<file path="config.mk">
export PLATFORM = asap7
export DESIGN_NAME = v810_sysreg
export DESIGN_NICKNAME = d
export VERILOG_FILES = /design/src/rtl/v810_sysreg.sv
export SDC_FILE = /design/constraint.sdc
export NUM_CORES = 1
export LEC_CHECK = 0
export BUFFER_PORTS_ARGS = -buffer_cell BUFx4_ASAP7_75t_R
export CORE_MARGIN = 3
export CORE_UTILIZATION = 30
export CORNER = BC
export CTS_CLUSTER_DIAMETER = 20
export DETAILED_ROUTE_END_ITERATION = 7
export MAX_ROUTING_LAYER = M5
export PLACE_DENSITY_LB_ADDON = 0.05
export SYNTH_ARGS = -nofsm -noshare
export SYNTH_HDL_FRONTEND = slang
export SYNTH_SLANG_ARGS = --single-unit
</file>
<file path="constraint.sdc">
# times in ps, capacitances in fF
create_clock -name CLK -period 840 [get_ports CLK]
set_input_delay 42 -clock CLK [delete_from_list [all_inputs] [get_ports CLK]]
set_output_delay 42 -clock CLK [all_outputs]
set_load 1 [all_outputs]
</file>
<file path="src/rtl/v810_sysreg.sv">
// V810 system register file and exception sequencer.
// Serves LDSR/STSR, takes traps/RETI and hands fetch a redirect PC.
package v810_pkg;

  typedef enum logic [4:0] {
    SR_EIPC  = 5'd0,
    SR_EIPSW = 5'd1,
    SR_FEPC  = 5'd2,
    SR_FEPSW = 5'd3,
    SR_ECR   = 5'd4,
    SR_PSW   = 5'd5,
    SR_PIR   = 5'd6,
    SR_TKCW  = 5'd7,
    SR_CHCW  = 5'd24,
    SR_ADTRE = 5'd25
  } sr_sel_t;

  typedef struct packed {
    logic cy;
    logic ov;
    logic s;
    logic z;
  } aluflags_t;

  typedef struct packed {
    logic [11:0] rfu_hi;
    logic [3:0]  i;
    logic        np;
    logic        ep;
    logic        ae;
    logic        id;
    logic [1:0]  rfu_lo;
    logic [5:0]  fpu;
    aluflags_t   fl;
  } psw_t;

  localparam logic [31:0] PSW_MASK = 32'h000F_F3FF;

  typedef enum logic [1:0] {
    IDLE,
    VECT,
    HALT
  } state_t;

endpackage

import v810_pkg::*;

module v810_sysreg #(
  parameter logic [31:0] PIR_VALUE  = 32'h0000_8100,
  parameter logic [31:0] TKCW_VALUE = 32'h0000_00E0
) (
  input  logic        CLK,
  input  logic        RES,
  input  logic        CE,
  input  sr_sel_t     SR_SEL,
  input  logic        SR_WE,
  input  logic [31:0] SR_WD,
  output logic [31:0] SR_RD,
  input  logic        ALU_FL_WE,
  input  aluflags_t   ALU_FL,
  output psw_t        PSW,
  input  logic        EXC_REQ,
  input  logic [15:0] EXC_CODE,
  input  logic [31:0] EXC_PC,
  input  logic        NMI_REQ,
  input  logic        INT_REQ,
  input  logic [3:0]  INT_LEVEL,
  input  logic [31:0] INT_PC,
  input  logic        RETI,
  output logic        EVT_ACK,
  output logic        VEC_VALID,
  output logic [31:0] VEC_PC,
  input  logic        VEC_ACK,
  output logic        FATAL
);

  state_t      state, state_nx;
  psw_t        psw_q, psw_tr;
  logic [31:0] eipc, eipsw, fepc, fepsw;
  logic [31:0] ecr, adtre, vec_pc;
  logic        ice;

  logic idle, int_ok;
  logic go_exc, go_nmi, go_int, go_reti;
  logic fatal_evt, exc_fe, exc_ei, nmi_fe;
  logic [3:0]  lvl_inc;
  logic [15:0] int_code;

  assign idle    = CE && (state == IDLE);
  assign int_ok  = !psw_q.id && !psw_q.ep && !psw_q.np &&
                   (INT_LEVEL >= psw_q.i);
  assign go_exc  = idle && EXC_REQ;
  assign go_nmi  = idle && !EXC_REQ && NMI_REQ;
  assign go_int  = idle && !EXC_REQ && !NMI_REQ &&
                   INT_REQ && int_ok;
  assign go_reti = idle && !EXC_REQ && !NMI_REQ &&
                   !(INT_REQ && int_ok) && RETI;

  assign fatal_evt = (go_exc || go_nmi) && psw_q.np;
  assign exc_fe    = go_exc && !psw_q.np && psw_q.ep;
  assign exc_ei    = go_exc && !psw_q.np && !psw_q.ep;
  assign nmi_fe    = go_nmi && !psw_q.np;

  assign lvl_inc  = (INT_LEVEL == 4'hF) ? 4'hF
                                        : INT_LEVEL + 4'd1;
  assign int_code = {8'hFE, INT_LEVEL, 4'h0};

  // Common trap side effects on the saved-from PSW.
  always_comb begin
    psw_tr    = psw_q;
    psw_tr.id = 1'b1;
    psw_tr.ae = 1'b0;
  end

  always_ff @(posedge CLK or posedge RES) begin
    if (RES)
      state <= VECT;
    else if (CE)
      state <= state_nx;
  end

  always_comb begin
    state_nx = state;
    unique case (state)
      IDLE: begin
        if (fatal_evt)
          state_nx = HALT;
        else if (go_exc || go_nmi || go_int || go_reti)
          state_nx = VECT;
      end
      VECT: if (VEC_ACK) state_nx = IDLE;
      HALT: state_nx = HALT;
      default: state_nx = VECT;
    endcase
  end

  always_comb begin
    EVT_ACK   = go_exc || go_nmi || go_int || go_reti;
    VEC_VALID = (state == VECT);
    FATAL     = (state == HALT);
  end

  always_ff @(posedge CLK or posedge RES) begin
    if (RES) begin
      psw_q  <= psw_t'(32'h0000_8000);
      ecr    <= 32'h0000_FFF0;
      vec_pc <= 32'hFFFF_FFF0;
      eipc   <= '0;
      eipsw  <= '0;
      fepc   <= '0;
      fepsw  <= '0;
      adtre  <= '0;
      ice    <= 1'b0;
    end else if (CE) begin
      unique case (1'b1)
        fatal_evt: ;
        exc_fe: begin
          fepc         <= EXC_PC;
          fepsw        <= psw_q;
          ecr[31:16]   <= EXC_CODE;
          psw_q        <= psw_tr;
          psw_q.np     <= 1'b1;
          vec_pc       <= 32'hFFFF_FFD0;
        end
        exc_ei: begin
          eipc         <= EXC_PC;
          eipsw        <= psw_q;
          ecr[15:0]    <= EXC_CODE;
          psw_q        <= psw_tr;
          psw_q.ep     <= 1'b1;
          vec_pc       <= {16'hFFFF, EXC_CODE & 16'hFFF0};
        end
        nmi_fe: begin
          fepc         <= EXC_PC;
          fepsw        <= psw_q;
          ecr[31:16]   <= 16'hFFD0;
          psw_q        <= psw_tr;
          psw_q.np     <= 1'b1;
          vec_pc       <= 32'hFFFF_FFD0;
        end
        go_int: begin
          eipc         <= INT_PC;
          eipsw        <= psw_q;
          ecr[15:0]    <= int_code;
          psw_q        <= psw_tr;
          psw_q.ep     <= 1'b1;
          psw_q.i      <= lvl_inc;
          vec_pc       <= {16'hFFFF, int_code};
        end
        go_reti: begin
          psw_q  <= psw_t'((psw_q.np ? fepsw : eipsw) & PSW_MASK);
          vec_pc <= psw_q.np ? fepc : eipc;
        end
        default: begin
          if (ALU_FL_WE)
            psw_q.fl <= ALU_FL;
          // An LDSR to PSW lands after the flag update and overrides it.
          if (SR_WE) begin
            case (SR_SEL)
              SR_EIPC:  eipc  <= {SR_WD[31:1], 1'b0};
              SR_EIPSW: eipsw <= SR_WD;
              SR_FEPC:  fepc  <= {SR_WD[31:1], 1'b0};
              SR_FEPSW: fepsw <= SR_WD;
              SR_PSW:   psw_q <= psw_t'(SR_WD & PSW_MASK);
              SR_CHCW:  ice   <= SR_WD[1];
              SR_ADTRE: adtre <= {SR_WD[31:1], 1'b0};
              default: ;
            endcase
          end
        end
      endcase
    end
  end

  always_comb begin
    case (SR_SEL)
      SR_EIPC:  SR_RD = eipc;
      SR_EIPSW: SR_RD = eipsw;
      SR_FEPC:  SR_RD = fepc;
      SR_FEPSW: SR_RD = fepsw;
      SR_ECR:   SR_RD = ecr;
      SR_PSW:   SR_RD = psw_q;
      SR_PIR:   SR_RD = PIR_VALUE;
      SR_TKCW:  SR_RD = TKCW_VALUE;
      SR_CHCW:  SR_RD = {30'b0, ice, 1'b0};
      SR_ADTRE: SR_RD = adtre;
      default:  SR_RD = '0;
    endcase
  end

  assign PSW    = psw_q;
  assign VEC_PC = vec_pc;

endmodule
</file>
# Word level (Yosys, flattened, before mapping)
# Index checks and enable logic that the tools add are counted.
[classes]
eq_ne = 19
n_lt_le_gt_ge = 1
addsub = 1
n_reduce_logical = 64
n_mux = 53
n_bitwise = 6
[ops]
columns = ["operator", "n"]
rows = [
  ["$mux 32", 35],
  ["$pmux 32 s10", 1],
  ["$mux 16", 9],
  ["$mux 20", 2],
  ["$reduce_and 7->1", 5],
  ["$reduce_bool 3->1", 8],
  ["$eq 5x3->1 const B", 4],
  ["$logic_and 1x1->1", 18],
  ["$reduce_and 6->1", 3],
  ["$reduce_and 9->1", 2],
  ["$reduce_bool 4->1", 4],
  ["$reduce_bool 6->1", 2],
  ["$eq 5x2->1 const B", 2],
  ["$eq 5x5->1 const B", 2],
  ["$mux 4", 2],
  ["$reduce_and 4->1", 2],
  ["$reduce_and 8->1", 1],
  ["$reduce_bool 2->1", 4],
  ["$logic_not 1->1", 6],
  ["$mux 2", 3],
  ["$ne 3x1->1 const B", 2],
  ["$not 1->1", 6],
  ["$pmux 2 s3", 1],
  ["$reduce_and 3->1", 2],
  ["other kinds (15)", 18],
]
[totals]
register_bits = 258
wordCells = 166
inputBits = 135
output_inout_bits = 99

# Depth between registers and ports, before layout
# Gate-level depths: netlist of the first run.
[logic_depth]
depth_word = 13
ltp_mapped = 10
depth_no_buf = 6

# Worst setup path after synthesis of the first run
# OpenSTA, ideal clock, no wires.
[synth_path]
kind = "input -> output"
start = "input port SR_SEL[0]"
end = "output port SR_RD[7]"
t_arrival_ps = 211.6
path_slack_ps = 586.4
required_time_ps = 798.0
n_path_buf = 4
stages = 8
cell_sequence = "BUFx2 INVx1 OR3x1 BUFx2 BUFx2 BUFx2 OAI21x1 OR4x1"
[synth_between]
elab_chain_cells = 2
word_cells_on_any_way = 11
classes_between = "eq/ne (9); mux (1); reduce/logical (1)"
[synth_rtl]
columns = ["element", "line_no", "rtl"]
rows = [
  ["from (decl)", "56", "input sr_sel_t SR_SEL,"],
  ["$eq 5x5->1, or another cell as far along", "217", "case (SR_SEL)"],
  ["$pmux 32 s10 (*)", "217", ""],
  ["to (decl)", "59", "output logic [31:0] SR_RD,"],
]
# Every way passes the cells marked *; elsewhere a longest branch is shown, timed or not.

# Final worst setup path of the first run
[layout_path]
start = "register psw_q, in the netlist PSW[14]"
end = "register fepsw[21]"
[layout_between]
elab_chain_cells = 10
word_cells_on_any_way = 18
classes_between = "eq/ne (3); mux (1); reduce/logical (14)"
[layout_rtl]
columns = ["element", "line_no", "rtl"]
rows = [
  ["from (decl)", "79", "psw_t psw_q, psw_tr;"],
  ["from (signal assigned)", "146", "psw_q <= psw_t'(32'h0000_8000);"],
  ["from (signal assigned)", "162", "psw_q <= psw_tr;"],
  ["from (signal assigned)", "170", "psw_q <= psw_tr;"],
  ["$logic_not 1->1", "91, 102", ""],
  ["$logic_and 1x1->1 (3 in a row)", "91", "assign int_ok = !psw_q.id && !psw_q.ep && !psw_q.np &&"],
  ["$logic_and 1x1->1", "98", "!(INT_REQ && int_ok) && RETI;"],
  ["$logic_not 1->1", "98", ""],
  ["$logic_and 1x1->1", "97", "assign go_reti = idle && !EXC_REQ && !NMI_REQ &&"],
  ["$logic_and 1x1->1", "98", ""],
  ["$ne 3x1->1 (no source line)", "n/a", ""],
  ["$reduce_and 7->1 (no source line)", "n/a", ""],
  ["to (signal assigned)", "160", "fepsw <= psw_q;"],
  ["to (signal assigned)", "176", "fepsw <= psw_q;"],
  ["to (decl)", "80", "logic [31:0] eipc, eipsw, fepc, fepsw;"],
]
# Parallel ways exist; a longest one is shown, timed or not.
# A chain may end at the register's enable or synchronous reset.

==> results of run 1 <==
-- sequential cells by signal, summed over array words and instances (netlist names) --
| name | count |
|---|---|
| eipsw | 32 |
| ice | 1 |
| fepc | 32 |
| eipc | 32 |
| fepsw | 32 |
| ecr | 32 |
| PSW | 18 |
| VEC_PC | 32 |
| state | 2 |
| adtre | 31 |
-- logic make-up (layout without fill, tap and decap cells) --
family | after synthesis | after routing
buf+inv | 374 | 572
compound gates | 598 | 598
other cells | 2 | 258
xor+xnor | 3 | 3
flops | 244 | 244
simple gates | 351 | 351
-- layout by cell type (no fill, tap or decap), drive strengths merged, types with 3 or more instances in the layout --
cell,n
BUF,359
DFFASRHQN,244
TIEHI,244
INV,213
AO21,113
OAI22,86
AND3,82
OA21,75
AOI21,71
AOI22,61
AND4,51
AO22,51
OR3,51
AND2,51
NAND2,42
OA211,38
AO32,37
OR4,33
OA222,30
NOR2,25
OAI21,15
TIELO,14
OR2,8
OA33,5
NAND3,4
AND5,3
OA22,3
AO221,3
AOI211,3
-- metrics by stage --
step / hold WS, ps / power (W)
6_report: 3.04 / 0.00202
5_1_grt: 0.483 / 0.00208
4_1_cts: 0.437 / 0.00202
3_5_place_dp: 38.9 / 0.00165
3_3_place_gp: 38.6 / 0.00165
2_1_floorplan: 37.3 / 0.00142
-- cell type report --
cell class	count	area, µm²
Sequential cell	244	92.5
Timing Repair Buffer	337	31.4
Tap cell	248	7.23
Fill cell	3700	461
Clock buffer	22	5.74
Clock inverter	4	0.335
Multi-Input combinational cell	952	106
Inverter	209	9.17
Tie cell	258	11.3
-- worst max-delay path: cells and delay by family, from the launching register on --
kind                   cells  cell delay [ps]
and+or+nand+nor            3              248
AOI/OAI and AO/OA          2              132
DFF                        1               80
buffers and inverters      1               17
-- timing repair --
action,4_1_cts,5_1_grt
setup buffers,0,0
setup endpoints to repair,0,0
hold buffers,93,0
endpoints found under the hold margin,72,0
-- path summary, 6_finish.rpt --
path | from | to | slack, ps | cells past startpoint
hold reg to reg | adtre[13] | adtre[13] | 39 | 1
min in group CLK | SR_WD[14] | fepc[14] | 5 | 3
setup reg to reg | PSW[14] | fepsw[21] | 321 | 6
setup / recovery | PSW[14] | fepsw[21] | 321 | 6
max in group asynchronous | RES | ecr[8] | 626 | 3
hold / removal | RES | VEC_PC[0] | 3 | 2
-- report_power, final --
group          internal, W  total, W  switching, W
Combinational     0.000402  0.000788      0.000386
Sequential        0.000674  0.000866      0.000192
Clock             0.000193  0.000366      0.000173
-- layer usage --
metal  wire length, µm  vias up  global-route usage
M6                   0        0                   -
M5                 357        0              0.0216
M7                   0        -                   -
M3                4420     1389               0.196
M2                3730    11349               0.227
M4                 917      196              0.0291
M1                   -     6330                   -
==> reports/qor.csv, run 1 <==
metric;value;unit
area_growth;19.4;%
grt_util_all_layers;0.127;
fp.dieH;33.1;µm
synth_area_leaders;DFFASRHQNx1 42%, OAI22x1 5.7%, AO21x1 4.5%;
crit_slowest_cell;NAND3x1;
ant_nets;0;
viasPerCell;8.47;
cp_cell_sequence;INVx1, AND4x1, NOR2x1, AOI221x1, NAND3x1, AO32x1;
synth_cell_types;45;
design.die.area;1100;µm²
finalCritPeriodShare;0.618;
drcViolationCount;0;
hold_viol_final;0;
rows;99;
p_per_area;7650;nW/µm²
worst_slew_pin_slew;266;ps
final_nets;2153;
core;725;µm²
final_util;0.364;
async_flop_share;1.00;
synth_seq_cells;244;
finalMaxSlewViolations;0;
placedCellCount;2155;
synth_area_per_cell;0.141;µm²
cts_resized;0;
critical_path_required;889;ps
overflow;0;
cts_tree;built;
synth_xor_area_frac;0.00218;
synth_top_cells_by_count;244 x DFFASRHQNx1, 209 x INVx1, 133 x BUFx2, 113 x AO21x1, 86 x OAI22x1;
die_x;33.1;µm
synth_area;221;µm²
io_buffers;219;
synth_ff_type;DFFASRHQNx1;
netlist.area_leader.share;0.418;
synth_compound_area_frac;0.332;
fin_setup_tns;0;ps
start_util;0.305;
max_freq;1930;MHz
synth_top_area_cell;DFFASRHQNx1;
drtPass1Iterations;4;
grt_pass1_wl;12700;µm
dpl.hpwl;6380;µm
post_route_cells_drive_above_1_share;0.290;
cts_buffers;16;
crit_path_max_fanout;32;
cellLeakagePower;144;nW
fin_skew;6.45;ps
clock_sinks;244;
arrival;568;ps
drtIter0Drc;401;
slowest_delay;148;ps
synth_seq_area_share;0.418;
crit_type;reg -> reg;
max-vdd-ir-drop;2.76;mV
htree_num_levels;1;
yosys.area_share.adder;0;
maxCapViolCount;0;
routabilityCongestion;0.631;
instances_no_fill;2274;
syn_inst;1572;
cts_buffer_depth;3;
design_area;264;µm²
place_area;251;µm²
grt_max_degree;87;
finalCriticalPeriod;519;ps
crit_path_start_kind;register;
wirelength;9420;µm
ios;234;
antennaDiodeCount;0;
clk_latency;68;ps
clock-root-buffer;BUFx8;
dp_slack;335;ps
synth_comb_area_leader;compound AO/OA/AOI/OAI gates;
status;completed;
synth_most_common_cell;DFFASRHQNx1;
path_clk_slew;16;ps
endpoint_kind;register;
grt_pass1_vias;16468;
hold_path.class;in -> async;
finalSetupViolations;0;
rsz0062_at_grt;no;
vias;19264;
ys_warn_count;1;
max-slew-margin-rel;0.168;
synth-simple-area-share;0.147;
wl_per_cell;4.14;µm
setup_slack;321;ps
Power figures use the tool's default switching activity.
==> run 2, diff against run 1 <==
Clock period 840 ps to 455 ps, I/O delays scaled along.
==> run 2 against run 1 <==
Critical path depth up 3. Largest power group unchanged. Combinational power is 99% higher. Hold slack barely moved. Critical endpoint is now fepc[22]. Die area stayed put. Clock power up 91%. Non-clock buffer count increased by 180. Sequential share of layout area decreased by 1.8 points. Maximum frequency rose by 38%.
==> reports/qor.csv, run 2 (synthesis results as in run 1) <==
metric;value;unit
htree_num_levels;1;
start_util;0.305;
wirelength;9580;µm
viasPerCell;8.20;
register_area;92.5;µm²
drtPass1Iterations;4;
fp.dieH;33.1;µm
overflow;0;
grt_max_degree;96;
crit_path_start_kind;register;
dpl.hpwl;6530;µm
cts_buffers;16;
drcViolationCount;0;
cts_resized;0;
finalCritPeriodShare;0.827;
max_freq;2660;MHz
ios;234;
wl_per_cell;3.90;µm
rows;99;
finalCriticalPeriod;376;ps
cellLeakagePower;155;nW
io_buffers;219;
grt_util_all_layers;0.129;
final_nets;2333;
fillers;3756;
antennaDiodeCount;0;
clock_sinks;244;
clock-root-buffer;BUFx8;
fin_setup_tns;0;ps
fin_skew;6.42;ps
final_common_cell;BUFx2;
die_x;33.1;µm
maxCapViolCount;0;
path_clk_slew;15;ps
final_cell_mix;252 x BUFx2, 244 x DFFASRHQNx1, 244 x TIEHIx1;
multi_input_area;106;µm²
grt_pass1_wl;13100;µm
status;completed;
endpoint_kind;register;
routabilityCongestion;0.645;
dp_slack;115;ps
cts_tree;built;
core;725;µm²
vias;20125;
post_route_cells_drive_above_1_share;0.348;
crit_type;reg -> reg;
cts_buffer_depth;3;
finalMaxSlewViolations;0;
ant_nets;0;
hold_viol_final;0;
setup_slack;78.6;ps
critical_path_required;516;ps
rsz0062_at_grt;no;
hold_path.class;in -> reg;
p_per_area;13800;nW/µm²
arrival;437;ps
final_util;0.384;
finalSetupViolations;0;
max-vdd-ir-drop;3.82;mV
crit_path_max_fanout;43;
area_growth;25.9;%
grt_pass1_vias;17355;
worst_slew_pin_slew;172;ps
max-slew-margin-rel;0.462;
drtIter0Drc;459;
design.die.area;1100;µm²
clk_latency;67;ps
hold_depth;4;
rr_worst_depth;9;
run 2: cell types whose count changed in the layout (fill, tap and decap cells not counted), sizes merged:
cell / delta
BUF: +183
INV: -3
run 2: where the power goes:
| group | switching [W] | internal [W] |
|---|---|---|
| logic | 0.000750 | 0.000817 |
| clock network | 0.000314 | 0.000386 |
| registers | 0.000343 | 0.00124 |
run 2: final timing paths:
kind | from | to | slack, ps
max in group asynchronous | RES | fepc[8] | 301
worst min register to register | VEC_PC[7] | VEC_PC[7] | 39
worst max register to register | PSW[12] | fepc[22] | 79
min in group asynchronous | RES | fepc[17] | 12
worst min-delay path | SR_WD[0] | fepsw[0] | 3
worst max-delay path | PSW[12] | fepc[22] | 79
run 2: timing repair:
action	4_1_cts	5_1_grt
hold endpoints to repair	175	29
hold buffers	247	3
setup buffers	0	0
endpoints found under the setup margin	0	0
run 2: through the flow:
stage,std cells,hold slack (ps),area (µm²),total power [W]
final,2454,3.00,278,0.00385
after global routing,2454,0.152,278,0.00396
after CTS,2450,0.186,278,0.00385
after detailed placement,2177,38.7,253,0.00304
after global placement,2177,39.0,253,0.00304
after floorplan,1828,22.9,232,0.00260
run 2: per-layer routing:
| metal | part of all wire | wire length [µm] | global-route usage | vias up |
|---|---|---|---|---|
| M1 | - | - | - | 6690 |
| M2 | 0.38 | 3670 | 0.226 | 11824 |
| M3 | 0.48 | 4600 | 0.203 | 1426 |
| M4 | 0.10 | 974 | 0.0331 | 185 |
| M5 | 0.034 | 325 | 0.0192 | 0 |
| M6 | 0 | 0 | - | 0 |
| M7 | 0 | 0 | - | - |
run 2: cell type report:
class	count	share of cell area
Clock buffer	25	0.0227
Clock inverter	1	0.000367
Inverter	209	0.0330
Multi-Input combinational cell	952	0.382
Sequential cell	244	0.332
Tap cell	248	0.0260
Tie cell	258	0.0405
Timing Repair Buffer	517	0.163
run 2: critical path, stage by stage, from the launching register on:
cell	delay, ps
DFFASRHQNx1	58
AND4x1	45
AND4x1	33
AOI22x1	31
AND2x4	28
BUFx3	46
NAND2x1	34
BUFx6f	22
OAI22x1	14
BUFx2	17
==> run 3, diff against run 2 <==
Clock period 455 ps to 315 ps, I/O delays scaled along.
==> run 3 against run 2 <==
Register-to-register slack worse by 75 ps. Core utilization is 1.3 points higher. Cell area is 3.4% higher. Critical path type unchanged. Largest cell class unchanged. Worst setup slack worse by 75 ps. Critical endpoint is now fepc[0]. First-iteration DRC count is 1.5% lower. Sequential share of layout area is 1.1 points lower. Hold slack better by 0.84 ps. Wire length is 2.0% higher.
==> reports/qor.csv, run 3 (synthesis results as in run 1) <==
metric;value;unit
htree_num_levels;1;
grt_pass1_vias;17981;
cts_buffer_depth;3;
hold_depth;5;
fillers;3784;
worst_slew_pin_slew;208;ps
grt_max_degree;66;
slowest_delay;57;ps
dpl.hpwl;6770;µm
area_growth;30.3;%
start_util;0.305;
ios;234;
hold_viol_final;0;
cp_cell_sequence;AND4x1, AND4x1, AOI22x1, AND2x4, OA211x2, BUFx6f, OAI22x1, BUFx2;
worst-path-buf-inv;2;
grt_util_all_layers;0.132;
crit_path_max_fanout;21;
crit_path_start_kind;register;
endpoint_kind;register;
finalSetupViolations;0;
drcViolationCount;0;
cellLeakagePower;163;nW
viasPerCell;8.03;
io_buffers;219;
maxCapViolCount;0;
rows;99;
finalMaxSlewViolations;0;
drtPass1Iterations;5;
core;725;µm²
arrival;362;ps
crit_type;reg -> reg;
fin_skew;7.34;ps
timing.rr.start;PSW[15];
vias;20613;
whs;3.83;ps
setup_slack;4.13;ps
clock-root-buffer;BUFx8;
ant_nets;0;
cp.depth;8;
drtIter0Drc;452;
fp.dieH;33.1;µm
dp_slack;9.44;ps
max-vdd-ir-drop;7.37;mV
max-slew-margin-rel;0.349;
wl_per_cell;3.80;µm
die_x;33.1;µm
overflow;0;
antennaDiodeCount;0;
finalCriticalPeriod;311;ps
path_clk_slew;14;ps
status;completed;
p_per_area;19500;nW/µm²
post_route_cells_drive_above_1_share;0.380;
final_nets;2444;
clk_latency;69;ps
rr_worst_depth;8;
clock_sinks;244;
wirelength;9770;µm
routabilityCongestion;0.657;
cts_buffers;17;
crit_slowest_cell;DFFASRHQNx1;
rsz0062_at_grt;no;
max_freq;3220;MHz
final_cell_mix;323 x BUFx2, 244 x DFFASRHQNx1, 244 x TIEHIx1;
hold_path.class;in -> reg;
crit_start;PSW[15];
fin_setup_tns;0;ps
grt_pass1_wl;13300;µm
critPathTopFamily;simple AND/OR/NAND/NOR gates;
cts_tree;built;
min_from;SR_WE;
design.die.area;1100;µm²
final_common_cell;BUFx2;
path_common_cell;AND4x1;
critical_path_required;367;ps
finalCritPeriodShare;0.987;
run 3: cell types whose count changed in the layout (fill, tap and decap cells not counted):
cell        change
INVx4           +1
BUFx4f          +1
INVx8           +1
BUFx2          +71
INVx3           +3
BUFx6f          +8
AND2x2          -1
BUFx3          +29
CKINVDCx11      +1
BUFx16f         -1
AND2x4          +1
AND4x1          -1
AND4x2          +1
run 3: worst register-to-register path, stage delays in order (launching register included):
cell         delay [ps]
DFFASRHQNx1          57
AND4x1               46
AND4x1               33
AOI22x1              22
AND2x4               33
OA211x2              39
BUFx6f               20
OAI22x1              27
BUFx2                16
run 3: per-stage QoR:
stage | total power, W | instance area, µm² | util | instances
6_report | 0.00561 | 288 | 0.397 | 2568
5_1_grt | 0.00577 | 288 | 0.397 | 2568
4_1_cts | 0.00561 | 288 | 0.397 | 2565
3_5_place_dp | 0.00445 | 257 | 0.355 | 2212
3_3_place_gp | 0.00444 | 257 | 0.355 | 2212
2_1_floorplan | 0.00376 | 232 | - | 1828
run 3: worst paths after layout:
kind | slack (ps) | to
worst min register to register | 39 | adtre[13]
min in group asynchronous | 11 | VEC_PC[17]
worst max-delay path | 4 | fepc[0]
max in group asynchronous | 183 | eipc[1]
worst max register to register | 4 | fepc[0]
worst min-delay path | 4 | PSW[12]
run 3: repair_timing:
action                                  4_1_cts  5_1_grt
endpoints found under the setup margin        0       36
hold buffers                                323        0
setup buffers                                 0        3
hold endpoints to repair                    244        0
resized for setup                             0        4
run 3: routing by layer:
metal	global-route usage	up-vias	routed length, µm
M7	-	-	0
M6	-	0	0
M5	0.0254	0	404
M4	0.0347	213	1060
M3	0.204	1499	4590
M2	0.230	11986	3710
M1	-	6915	-
run 3: final cells by class:
type / count / area [µm²] / share of cell area
Sequential cell: 244 / 92.5 / 0.321
Multi-Input combinational cell: 952 / 106 / 0.370
Tie cell: 258 / 11.3 / 0.0392
Clock buffer: 23 / 6.18 / 0.0215
Tap cell: 248 / 7.23 / 0.0251
Clock inverter: 7 / 0.933 / 0.00324
Timing Repair Buffer: 627 / 54.2 / 0.188
Inverter: 209 / 9.20 / 0.0319
run 3: power by group:
part | total (W) | internal [W] | switching, W
Combinational | 0.00227 | 0.00117 | 0.00110
Sequential | 0.00228 | 0.00180 | 0.000486
Clock | 0.00106 | 0.000567 | 0.000489
Total | 0.00561 | 0.00354 | 0.00208
